**src/rtl/display_scan_ctrl.sv**
```systemverilog
// -----------------------------------------------------------------------------
// display_scan_ctrl
//
// Time-multiplexes one BCD-to-7-segment decoder across four common-anode
// digits. A double-buffered 4-digit value (shadow -> active) is swapped only
// at frame boundaries, so a load can never show up half-applied. Each digit
// slot opens with a short dead band (all digits off) to stop ghosting. Each
// digit can also be blanked through en, or blinked through blink_mask.
//
// Ports
//   clk         system clock, single domain
//   rst_n       asynchronous active-low reset
//   load        single-cycle strobe; captures din
//   din[15:0]   four BCD codes, digit0 in [3:0] ... digit3 in [15:12]
//   en[3:0]     per-digit enable (1 = shown), sampled live
//   blink_mask  per-digit blink select, sampled live
//   code[3:0]   to decoder inputs, code[3] = A (MSB)
//   dig_n[3:0]  digit enables, active low, at most one low
//   pending     shadow holds a value not yet displayed
//   frame_tick  one-cycle pulse on the last cycle of each frame
//
// Handshake: load is a plain strobe with no ready. Every cycle with load
// high is accepted, and a later load overwrites an earlier one.
//
// All outputs are flops. Their next values come from the next-state values
// of cnt/idx/phase/active. This keeps every output consistent with the state
// of the cycle it appears in, with no input-to-output combinational path.
// -----------------------------------------------------------------------------
module display_scan_ctrl #(
    parameter int SCAN_DIV  = 50000,
    parameter int DEAD_CYC  = 2,
    parameter int BLINK_DIV = 125
) (
    input  logic        clk,
    input  logic        rst_n,
    input  logic        load,
    input  logic [15:0] din,
    input  logic [3:0]  en,
    input  logic [3:0]  blink_mask,
    output logic [3:0]  code,
    output logic [3:0]  dig_n,
    output logic        pending,
    output logic        frame_tick
);

    localparam int CW = $clog2(SCAN_DIV);
    localparam int BW = (BLINK_DIV > 1) ? $clog2(BLINK_DIV) : 1;

    localparam logic [CW-1:0] CNT_LAST  = CW'(SCAN_DIV - 1);
    localparam logic [CW-1:0] CNT_DEAD  = CW'(DEAD_CYC);
    localparam logic [BW-1:0] BCNT_LAST = BW'(BLINK_DIV - 1);

    // Slot FSM: DEAD for the first DEAD_CYC cycles of a slot, DRIVE for the rest.
    typedef enum logic {
        SLOT_DEAD  = 1'b0,
        SLOT_DRIVE = 1'b1
    } slot_t;

    slot_t          slot_q, slot_d;
    logic [CW-1:0]  cnt_q, cnt_d;
    logic [1:0]     idx_q, idx_d;
    logic [15:0]    shadow_q, shadow_d;
    logic [15:0]    active_q, active_d;
    logic           pending_d;
    logic [BW-1:0]  bcnt_q, bcnt_d;
    logic           phase_q, phase_d;
    logic [3:0]     code_d;
    logic [3:0]     dig_n_d;
    logic           frame_tick_d;
    logic           slot_wrap;
    logic           frame_end;
    logic           blanked;

    // -------------------------------------------------------------------------
    // State register
    // -------------------------------------------------------------------------
    always_ff @(posedge clk or negedge rst_n) begin
        if (!rst_n) begin
            slot_q     <= (DEAD_CYC > 0) ? SLOT_DEAD : SLOT_DRIVE;
            cnt_q      <= '0;
            idx_q      <= 2'd0;
            shadow_q   <= 16'h0000;
            active_q   <= 16'h0000;
            pending    <= 1'b0;
            bcnt_q     <= '0;
            phase_q    <= 1'b0;
            code       <= 4'h0;
            dig_n      <= 4'b1111;
            frame_tick <= 1'b0;
        end else begin
            slot_q     <= slot_d;
            cnt_q      <= cnt_d;
            idx_q      <= idx_d;
            shadow_q   <= shadow_d;
            active_q   <= active_d;
            pending    <= pending_d;
            bcnt_q     <= bcnt_d;
            phase_q    <= phase_d;
            code       <= code_d;
            dig_n      <= dig_n_d;
            frame_tick <= frame_tick_d;
        end
    end

    // -------------------------------------------------------------------------
    // Next-state and output logic
    // -------------------------------------------------------------------------
    always_comb begin
        slot_d       = slot_q;
        cnt_d        = cnt_q;
        idx_d        = idx_q;
        shadow_d     = shadow_q;
        active_d     = active_q;
        pending_d    = pending;
        bcnt_d       = bcnt_q;
        phase_d      = phase_q;
        code_d       = 4'h0;
        dig_n_d      = 4'b1111;
        frame_tick_d = 1'b0;
        blanked      = 1'b0;

        slot_wrap = (cnt_q == CNT_LAST);
        frame_end = slot_wrap && (idx_q == 2'd3);

        // Slot prescaler and digit index
        if (slot_wrap) begin
            cnt_d = '0;
            idx_d = idx_q + 2'd1;
        end else begin
            cnt_d = cnt_q + CW'(1);
        end

        // Double buffer. A load on the frame-end cycle bypasses the shadow,
        // so the newest value wins and nothing stale stays pending.
        if (frame_end) begin
            if (load) begin
                active_d  = din;
                shadow_d  = din;
                pending_d = 1'b0;
            end else if (pending) begin
                active_d  = shadow_q;
                pending_d = 1'b0;
            end
            if (bcnt_q == BCNT_LAST) begin
                bcnt_d  = '0;
                phase_d = ~phase_q;
            end else begin
                bcnt_d = bcnt_q + BW'(1);
            end
        end else if (load) begin
            shadow_d  = din;
            pending_d = 1'b1;
        end

        // Slot FSM transitions, evaluated on the next counter value
        case (slot_q)
            SLOT_DEAD:  if (cnt_d >= CNT_DEAD) slot_d = SLOT_DRIVE;
            SLOT_DRIVE: if (cnt_d < CNT_DEAD)  slot_d = SLOT_DEAD;
            default:    slot_d = SLOT_DEAD;
        endcase

        // Output values for the upcoming cycle
        blanked = !en[idx_d] || (blink_mask[idx_d] && phase_d);
        if ((slot_d == SLOT_DRIVE) && !blanked) begin
            dig_n_d[idx_d] = 1'b0;
        end
        code_d       = active_d[{idx_d, 2'b00} +: 4];
        frame_tick_d = (idx_d == 2'd3) && (cnt_d == CNT_LAST);
    end

endmodule
```
**config.mk**
```make
export PLATFORM = asap7
export DESIGN_NAME = display_scan_ctrl
export DESIGN_NICKNAME = d
export VERILOG_FILES = /design/src/rtl/display_scan_ctrl.sv
export SDC_FILE = /design/constraint.sdc
export NUM_CORES = 1
export LEC_CHECK = 0
export ABC_AREA = 1
export BUFFER_PORTS_ARGS = -buffer_cell BUFx2_ASAP7_75t_R
export CAP_MARGIN = 15
export CORE_ASPECT_RATIO = 1.5
export CORE_UTILIZATION = 35
export CORNER = BC
export CTS_BUF_LIST = BUFx4_ASAP7_75t_R BUFx8_ASAP7_75t_R BUFx16f_ASAP7_75t_R
export DETAILED_ROUTE_END_ITERATION = 8
export MAX_ROUTING_LAYER = M5
export PLACE_DENSITY = 0.51
export SLEW_MARGIN = 20
export SYNTH_ARGS = -nofsm -noshare
export SYNTH_HDL_FRONTEND = slang
export SYNTH_SLANG_ARGS = --single-unit
export TNS_END_PERCENT = 20
```
**constraint.sdc**
```tcl
# times in ps, capacitances in fF
create_clock -name clk -period 543 [get_ports clk]
set_clock_uncertainty 5 [all_clocks]
set_input_delay 27.15 -clock clk [delete_from_list [all_inputs] [get_ports clk]]
set_output_delay 27.15 -clock clk [all_outputs]
set_load 2 [all_outputs]
```
==> results of run 1 <==
## logic make-up after synthesis
kind of cell | synth area share (%)
AOI/OAI and AO/OA | 16.55
and+or+nand+nor | 30.67
other | 0.06965
DFF | 41.05
xor gates and xnor gates | 2.554
buffers and inverters | 9.101
## state kept, by name, indices dropped and copies added, names as in the netlist
| register | flops |
|---|---|
| phase_q | 1 |
| pending | 1 |
| idx_q | 2 |
| dig_n | 4 |
| active_q | 16 |
| frame_tick | 1 |
| code | 4 |
| shadow_q | 16 |
| cnt_q | 16 |
| bcnt_q | 7 |
## how the worst max path moves through the flow
stage | cells past startpoint | slack (ps) | end
finish | 10 | 205 | code[3]
global route | 10 | 190 | code[3]
CTS | 10 | 202 | code[3]
global placement | 10 | 209 | code[3]
detailed placement | 10 | 205 | code[3]
floorplan | 11 | 293 | dig_n[2]
## area by class of cell
type	instances	area share, %
repair buffers	57	6.329
flip-flops and latches	68	35.08
well taps	120	4.762
inverters	79	5.000
tie cells	68	4.048
clock buffers	12	1.865
clock inverters	4	0.3770
multi-input cells	303	42.54
## metrics by stage
step / utilization, % / hold WS, ps / std cells / area, um2 / setup slack [ps]
after global placement: 39.51 / 37.70 / 674 / 69.81 / 209.1
after global routing: 41.58 / 7.060 / 711 / 73.48 / 190.2
final: 41.58 / 7.774 / 711 / 73.48 / 204.5
after floorplan: - / -3.642 / 538 / 65.73 / 292.5
after CTS: 41.06 / 0.3128 / 705 / 72.55 / 202.4
after detailed placement: 39.51 / 37.89 / 674 / 69.81 / 204.8
## worst register-to-register path: cells and delay by family, from the launching register on
family | cells | stage delay (ps)
AND/OR/NAND/NOR | 8 | 237
AO/OA/AOI/OAI | 1 | 16
buffers and inverters | 1 | 11
flip-flops | 1 | 56
## what timing repair did
action,in CTS,in global routing
setup buffers,0,0
hold endpoints to repair,15,11
hold buffers,15,4
## power groups by stage
stage,clock [W],sequential (W),combinational [W]
2_1_floorplan,0,0.000128,0.0000245
3_3_place_gp,0,0.000128,0.0000339
3_5_place_dp,0,0.000128,0.0000341
4_1_cts,0.000135,0.000125,0.0000366
5_1_grt,0.000141,0.000125,0.0000414
6_report,0.000132,0.000125,0.0000389
## cells in the mapped netlist
master       instances  share of area [%]
AND3x2               1               0.16
OR4x1                2               0.33
NAND2x2              8                1.9
AOI22x1             11                2.6
BUFx8                1               0.28
AO21x1              54                7.5
AND2x2              22                3.1
OR3x1                1               0.14
BUFx2               10                1.2
NOR2x1              64                8.9
BUFx4f               3               0.56
AND3x1               9                1.3
INVx5                2               0.33
BUFx5                1               0.19
NOR3x1               5                1.3
INVx2                3               0.28
BUFx3                1               0.14
NAND2x1             53                7.4
NAND3x1             13                3.3
AOI221x1             1               0.33
OAI21x1             12                2.2
INVx1               72                5.0
AND4x1               2               0.33
OR5x1                3               0.56
BUFx6f               4               0.93
INVx3                2               0.23
XNOR2x2              2               0.51
AOI21x1              8                1.5
XOR2x2               8                2.0
NOR2x2               9                2.1
DFFASRHQNx1         68                 41
TIEHIx1              1              0.070
OA21x2              15                2.4
## per-layer routing
layer	track usage (%)	vias to the layer above	routed length [um]
M1	-	1638	-
M2	12.22	2240	427
M3	14.48	101	663
M4	1.269	36	45
M5	2.027	0	34
M6	-	0	0
M7	-	-	0
==> reports/metrics.yaml, run 1 <==
globalRoute.totalOverflow: 0
final_hold_vios: 0
ratio_of_final_minimum_period_to_clock_period_pct: 62.33
final-seq-area_um2: 25.78
cp-startpoint: "cnt_q[0]"
clock_tree.htree_level_count: 3
arrival_ps: 366
max_stage_delay_ps: 88
layout_commonest_cell: "INVx1"
clock-root-buffer: "BUFx4"
detail_route.wirelength_um: 1171
commonest_non_fill_non_tap_cells_in_the_layout: "72 x INVx1, 68 x DFFASRHQNx1, 68 x TIEHIx1"
die-height_um: 18.40
required_ps: 570
grt.total_usage_pct: 8.123
outcome: "complete, no violations"
cpMostUsedCell: "NOR2x1"
tritoncts: "built"
finish.net_count: 613
dr_total_vias: 4015
gp_congestion: 0.5462
core.rowCount: 60
post_cts.resized_instances: 0
layout_area_overhead_pct: 17.02
core-area_um2: 176.7
critical_path.cell_chain: "NOR2x2 > NAND2x2 > NOR2x1 > INVx2 > NOR2x1 > NAND3x1 > NAND2x1 > NOR2x1 > AOI22x1 > NAND2x1"
reg2reg_slack_ps: 205
power_per_unit_of_standard_cell_area_nw_per_um2: 4030
internal_power_w: 0.0002055
ys_warn_count: 1
ys_types: 33
achievable-frequency_ghz: 2.954
cap_violations: 0
min_clock_period_post_route_ps: 338.5
number_of_antenna_cells_inserted: 0
die-area_um2: 238.1
grt_start_max_net_pins: 69
start_util_pct: 35.54
clk_pin_slew_ps: 16
timing.critical_path.slowest_stage_cell: "NAND3x1"
setup_viol: 0
r2r-start: "cnt_q[0]"
syn_avg_cell_area_um2: 0.1333
end_kind: "flip-flop"
worst-r2r-cell-count: 10
final_antenna_net_count: 0
synth_seq_cells: 68
max-clock-path-buffers: 2
hp_class: "input pin to async pin"
synthesis.area_um2: 62.80
power_frac_clock_pct: 44.7
cp-start-kind: "flip-flop"
critical_path.max_fanout: 31
net-switching-power_w: 0.00009060
power.sequential.fraction_pct: 42.2
power.share.combinational_pct: 13.2
rsz0062_at_grt: "false"
tightest_slew_ps: 213.4
detailedRoute.firstIterationViolations: 111
number_of_buffers_added_by_the_clock_tree_synthesis_step: 9
worst-path-buf-inv: 1
placement.io_buffers: 36
insertion_delay_ps: 47
multi_input_comb_area_um2: 31.26
grt_first_pass_wirelength_um: 1876
drt_drc_violations_left: 0
crit_family: "simple AND/OR/NAND/NOR gates"
vdd_drop_max_mv: 1.562
filler_cell_count: 925
slew_violations: 0
post_synth_inst_count: 471
die_width_um: 12.94
grt_pass1_vias: 3842
num_io_pins: 37
cts.sink_count: 68
dpl.hpwl_um: 897.2
regToRegEndpoint: "code[3]"
netSwitchingFraction_pct: 30.60
power_w: 0.0002961
synth.yosys.seq_area_share_pct: 41.05
detail_route.wl_per_cell_um: 1.647
drt_first_pass_iters: 4
criticalPathCategory: "flip-flop to flip-flop"
timing.slew.headroom_pct: 33.31
proportion_of_layout_cells_with_a_drive_suffix_above_1_pct: 24.53
static-leakage-power_nw: 34.87
route.detailed.vias_per_inst: 5.647
fin_tns_setup_ps: 0
No activity file was read; power rests on OpenSTA's default activity.
==> run 2, diff against run 1 <==
--- a/config.mk
+++ b/config.mk
@@ -14,7 +14,7 @@
 export CTS_BUF_LIST = BUFx4_ASAP7_75t_R BUFx8_ASAP7_75t_R BUFx16f_ASAP7_75t_R
 export DETAILED_ROUTE_END_ITERATION = 8
 export MAX_ROUTING_LAYER = M5
-export PLACE_DENSITY = 0.51
+export PLACE_DENSITY = 0.53
 export SLEW_MARGIN = 20
 export SYNTH_ARGS = -nofsm -noshare
 export SYNTH_HDL_FRONTEND = slang
==> constraint.sdc (replaced) <==
# times in ps, capacitances in fF
create_clock -name clk -period 290 [get_ports clk]
set_clock_uncertainty 5 [all_clocks]
set_input_delay 14.5 -clock clk [delete_from_list [all_inputs] [get_ports clk]]
set_output_delay 14.5 -clock clk [all_outputs]
set_load 2 [all_outputs]
==> reports/metrics.yaml, run 2 (synthesis results as in run 1) <==
outcome: "complete, no violations"
power_w: 0.0005434
fin_tns_setup_ps: 0
critical_path.max_fanout: 6
required_ps: 319
ratio_of_final_minimum_period_to_clock_period_pct: 93.00
criticalPathCategory: "flip-flop to flip-flop"
post_cts.resized_instances: 0
cpMostUsedCell: "NOR2x2"
min_clock_period_post_route_ps: 269.7
detail_route.wl_per_cell_um: 1.640
globalRoute.totalOverflow: 0
post_route_setup_slack_ps: 20.29
dpl.hpwl_um: 934.2
post-place-ws_ps: 22.67
wl_m3_um: 675
cell_area_after_layout_um2: 74.72
commonest_non_fill_non_tap_cells_in_the_layout: "72 x INVx1, 72 x BUFx2, 68 x DFFASRHQNx1, 68 x TIEHIx1, 64 x NOR2x1"
cts.sink_count: 68
achievable-frequency_ghz: 3.708
core.rowCount: 60
timing.critical_path.slowest_stage_cell: "DFFASRHQNx1"
die-area_um2: 238.1
final_antenna_net_count: 0
die_width_um: 12.94
clock-root-buffer: "BUFx4"
end_kind: "flip-flop"
placement.cell_area_um2: 70.60
layout_area_overhead_pct: 18.99
critical_path.cell_chain: "INVx5 > NOR2x2 > NAND2x2 > NOR2x2 > AOI21x1 > NOR2x2 > INVx1 > AND3x1 > AOI22x1 > NAND2x1"
gp_congestion: 0.5932
grtUsagem4_pct: 1.844
grt_most_used_layer: "M3"
vdd_drop_max_mv: 3.373
power_per_unit_of_standard_cell_area_nw_per_um2: 7272
static-leakage-power_nw: 36.06
grt_pass1_vias: 4072
start_util_pct: 35.54
max-clock-path-buffers: 2
clock_tree.htree_level_count: 3
slew_violations: 0
grt.m2_usage_pct: 13.16
finish.utilization_pct: 42.29
rsz0062_at_grt: "false"
die-height_um: 18.40
cp-start-kind: "flip-flop"
insertion_delay_ps: 48
hp_class: "input pin to async pin"
m3_layer_usage_reported_by_global_route_pct: 14.68
proportion_of_layout_cells_with_a_drive_suffix_above_1_pct: 27.24
dr_total_vias: 4159
arrival_ps: 298
detailedRoute.firstIterationViolations: 80
num_io_pins: 37
setup_viol: 0
number_of_buffers_added_by_the_clock_tree_synthesis_step: 9
max_stage_delay_ps: 68
grt_start_max_net_pins: 42
detail_route.wirelength.m2_um: 430
tritoncts: "built"
cap_violations: 0
drt_first_pass_iters: 4
detail_route.wirelength_um: 1202
routed-wl-m4_um: 63
placement.io_buffers: 36
core-area_um2: 176.7
finish.net_count: 635
layout_top_registers: "active_q: 16 flops, cnt_q: 16 flops, shadow_q: 16 flops"
route.detailed.vias_per_inst: 5.674
final_hold_vios: 0
grt_first_pass_wirelength_um: 1981
drt_drc_violations_left: 0
timing.slew.headroom_pct: 44.95
number_of_antenna_cells_inserted: 0
clk_pin_slew_ps: 18
tightest_slew_ps: 176.2
grt.total_usage_pct: 8.479
==> run 2: cell count changes in the layout (fill, tap and decap cells not counted) <==
cell	change
BUFx3	+4
INVx2	-1
BUFx8	-2
INVx4	-1
INVx5	+2
BUFx2	+17
BUFx6f	+3
INVx3	+2
BUFx16f	-2
==> run 2: layout make-up <==
class                           instances  area [um2]
Clock buffer                           10       1.021
Clock inverter                          6      0.4811
Fill cell                             918       102.0
Inverter                               79       3.674
Multi-Input combinational cell        303       31.26
Sequential cell                        68       25.78
Tap cell                              120       3.499
Tie cell                               68       2.974
Timing Repair Buffer                   79       6.036
==> run 2: final timing paths <==
check / cells after the start / to / start / slack, ps
max: 10 / code[3] / cnt_q[7] / 20
min in group clk: 6 / dig_n[1] / en[2] / 3
max in group asynchronous: 3 / dig_n[2] / rst_n / 198
min reg2reg: 0 / cnt_q[0] / cnt_q[0] / 35
max reg2reg: 10 / code[3] / cnt_q[7] / 20
min: 3 / active_q[3] / rst_n / 2
==> run 2: per-stage QoR <==
| stage | cells | hold slack (ps) |
|---|---|---|
| after floorplan | 538 | -16.29 |
| after global placement | 681 | 36.05 |
| after detailed placement | 681 | 36.15 |
| after CTS | 732 | 0.1457 |
| after global routing | 733 | 3.210 |
| final | 733 | 2.219 |
==> run 2: worst max-delay path: cells and delay by family (launching register included) <==
family                 cells  cell delay, ps
and+or+nand+nor            6             108
DFF                        1              68
AOI/OAI and AO/OA          2              42
buffers and inverters      2              28
==> run 2: report_power, final <==
| group | leakage (nW) | switching [W] | internal [W] |
|---|---|---|---|
| Sequential | 7.26 | 0.00000232 | 0.000231 |
| Clock | 1.10 | 0.000140 | 0.0000941 |
| Combinational | 27.7 | 0.0000402 | 0.0000359 |
| Total | 36.1 | 0.000182 | 0.000361 |
==> run 2: repair_timing <==
| item | in CTS | in global routing |
|---|---|---|
| hold endpoints to repair | 55 | 5 |
| setup buffers | 0 | 0 |
| hold buffers | 35 | 1 |
==> run 2: routing by layer <==
metal,share of wire (%),up-vias
M1,-,1682
M2,36,2303
M3,56,145
M4,5.2,29
M5,2.8,0
M6,0,0
M7,0,-
==> run 3, diff against run 2 <==
--- a/config.mk
+++ b/config.mk
@@ -9,6 +9,7 @@
 export BUFFER_PORTS_ARGS = -buffer_cell BUFx2_ASAP7_75t_R
 export CAP_MARGIN = 15
 export CORE_ASPECT_RATIO = 1.5
+export CORE_MARGIN = 0.75
 export CORE_UTILIZATION = 35
 export CORNER = BC
 export CTS_BUF_LIST = BUFx4_ASAP7_75t_R BUFx8_ASAP7_75t_R BUFx16f_ASAP7_75t_R
==> reports/metrics.yaml, run 3 (synthesis results as in run 1) <==
outcome: "complete, but fails checks"
violations: "negative hold slack"
grt_start_max_net_pins: 44
timing.slew.headroom_pct: 44.99
hp_class: "input pin to async pin"
slew_violations: 0
globalRoute.totalOverflow: 0
criticalPathCategory: "flip-flop to flip-flop"
layout_top_registers: "active_q: 16 flops, cnt_q: 16 flops, shadow_q: 16 flops"
number_of_buffers_added_by_the_clock_tree_synthesis_step: 9
cap_violations: 0
arrival_ps: 293
die-area_um2: 222.7
static-leakage-power_nw: 35.92
tritoncts: "built"
fin_tns_setup_ps: 0
crit_family: "simple AND/OR/NAND/NOR gates"
grt_pass1_vias: 4173
critical_path.cell_chain: "NAND2x2 > INVx3 > NAND2x2 > NOR2x2 > AOI21x1 > NOR2x2 > INVx1 > AND3x1 > AOI22x1 > NAND2x1"
number_of_antenna_cells_inserted: 0
finish.net_count: 635
clock-root-buffer: "BUFx4"
proportion_of_layout_cells_with_a_drive_suffix_above_1_pct: 27.24
max_stage_delay_ps: 65
die-height_um: 17.90
final_hold_vios: 3
post-place-ws_ps: 27.53
worst-path-buf-inv: 2
insertion_delay_ps: 48
route.detailed.vias_per_inst: 5.673
hold-worst-slack_ps: -5.725
final_antenna_net_count: 0
timing.critical_path.slowest_stage_cell: "DFFASRHQNx1"
die_width_um: 12.44
drt_first_pass_iters: 2
cp-start-kind: "flip-flop"
start_util_pct: 35.54
drt_drc_violations_left: 0
detail_route.wl_per_cell_um: 1.618
power_per_unit_of_standard_cell_area_nw_per_um2: 7326
rsz0062_at_grt: "false"
layout_area_overhead_pct: 18.92
vdd_drop_max_mv: 3.554
setup_viol: 0
dr_total_vias: 4158
achievable-frequency_ghz: 3.776
core-area_um2: 176.7
max-clock-path-buffers: 2
cts.sink_count: 68
placement.io_buffers: 36
grt.total_usage_pct: 9.171
post_route_setup_slack_ps: 25.15
detailedRoute.firstIterationViolations: 116
commonest_non_fill_non_tap_cells_in_the_layout: "72 x INVx1, 72 x BUFx2, 68 x DFFASRHQNx1, 68 x TIEHIx1, 64 x NOR2x1"
clock_tree.htree_level_count: 3
postCtsSetupRepairBufs: 0
gp_congestion: 0.6377
dpl.hpwl_um: 901.4
ratio_of_final_minimum_period_to_clock_period_pct: 91.33
clk_pin_slew_ps: 19
end_kind: "flip-flop"
tightest_slew_ps: 176.0
num_io_pins: 37
critical_path.max_fanout: 6
core.rowCount: 60
grt_first_pass_wirelength_um: 1995
required_ps: 318
min_clock_period_post_route_ps: 264.9
detail_route.wirelength_um: 1186
## run 3: changes by cell type in the layout (fill, tap and decap cells not counted)
cell	previous run	this run
BUFx3	4	5
BUFx4	10	9
BUFx6f	3	2
INVx3	5	4
INVx4	0	1
INVx5	4	5
## run 3: repair_timing
action | CTS | global route
hold buffers | 36 | 0
endpoints found under the hold margin | 47 | 0
gates resized for setup | 0 | 0
## run 3: worst register-to-register path, stage delays in order, from the launching register on
cell,delay (ps)
DFFASRHQNx1,65
NAND2x2,23
INVx3,8
NAND2x2,9
NOR2x2,14
AOI21x1,25
NOR2x2,21
INVx1,14
AND3x1,37
AOI22x1,17
NAND2x1,12
## run 3: stage by stage
step / hold WS [ps] / instances / total power (W) / util, % / area [um2]
3_3_place_gp: 36.04 / 681 / 0.0003051 / 39.92 / 70.54
4_1_cts: 1.963 / 733 / 0.0005519 / 42.26 / 74.68
3_5_place_dp: 36.01 / 681 / 0.0003054 / 39.92 / 70.54
5_1_grt: 0.5915 / 733 / 0.0005692 / 42.26 / 74.68
2_1_floorplan: -16.29 / 538 / 0.0002857 / - / 65.73
6_report: -5.725 / 733 / 0.0005471 / 42.26 / 74.68
## run 3: final timing paths
| check | start | endpoint | slack (ps) | cells past startpoint |
|---|---|---|---|---|
| min in group clk | en[2] | dig_n[0] | 3 | 6 |
| hold / removal | rst_n | shadow_q[11] | -6 | 2 |
| max in group asynchronous | rst_n | dig_n[1] | 208 | 2 |
| hold reg to reg | cnt_q[0] | cnt_q[0] | 35 | 0 |
| setup reg to reg | cnt_q[11] | code[0] | 25 | 10 |
| setup / recovery | cnt_q[11] | code[0] | 25 | 10 |
## run 3: per-layer routing
| layer | global-route usage (%) | routed length (um) | up-vias |
|---|---|---|---|
| M1 | - | - | 1682 |
| M2 | 14.28 | 429 | 2324 |
| M3 | 16.27 | 682 | 117 |
| M4 | 1.445 | 45 | 35 |
| M5 | 1.800 | 27 | 0 |
| M6 | - | 0 | 0 |
| M7 | - | 0 | - |
## run 3: layout make-up
class	count	area, um2
Clock buffer	9	0.9185
Multi-Input combinational cell	303	31.26
Clock inverter	7	0.5978
Fill cell	948	102.0
Inverter	79	3.674
Tap cell	120	3.499
Sequential cell	68	25.78
Timing Repair Buffer	79	5.978
Tie cell	68	2.974
## run 3: report_power, final
group	leakage (nW)	switching (W)	internal, W
sequential	7.26	0.00000228	0.000231
clock	1.13	0.000148	0.0000894
combinational	27.5	0.0000398	0.0000360
total	35.9	0.000191	0.000356
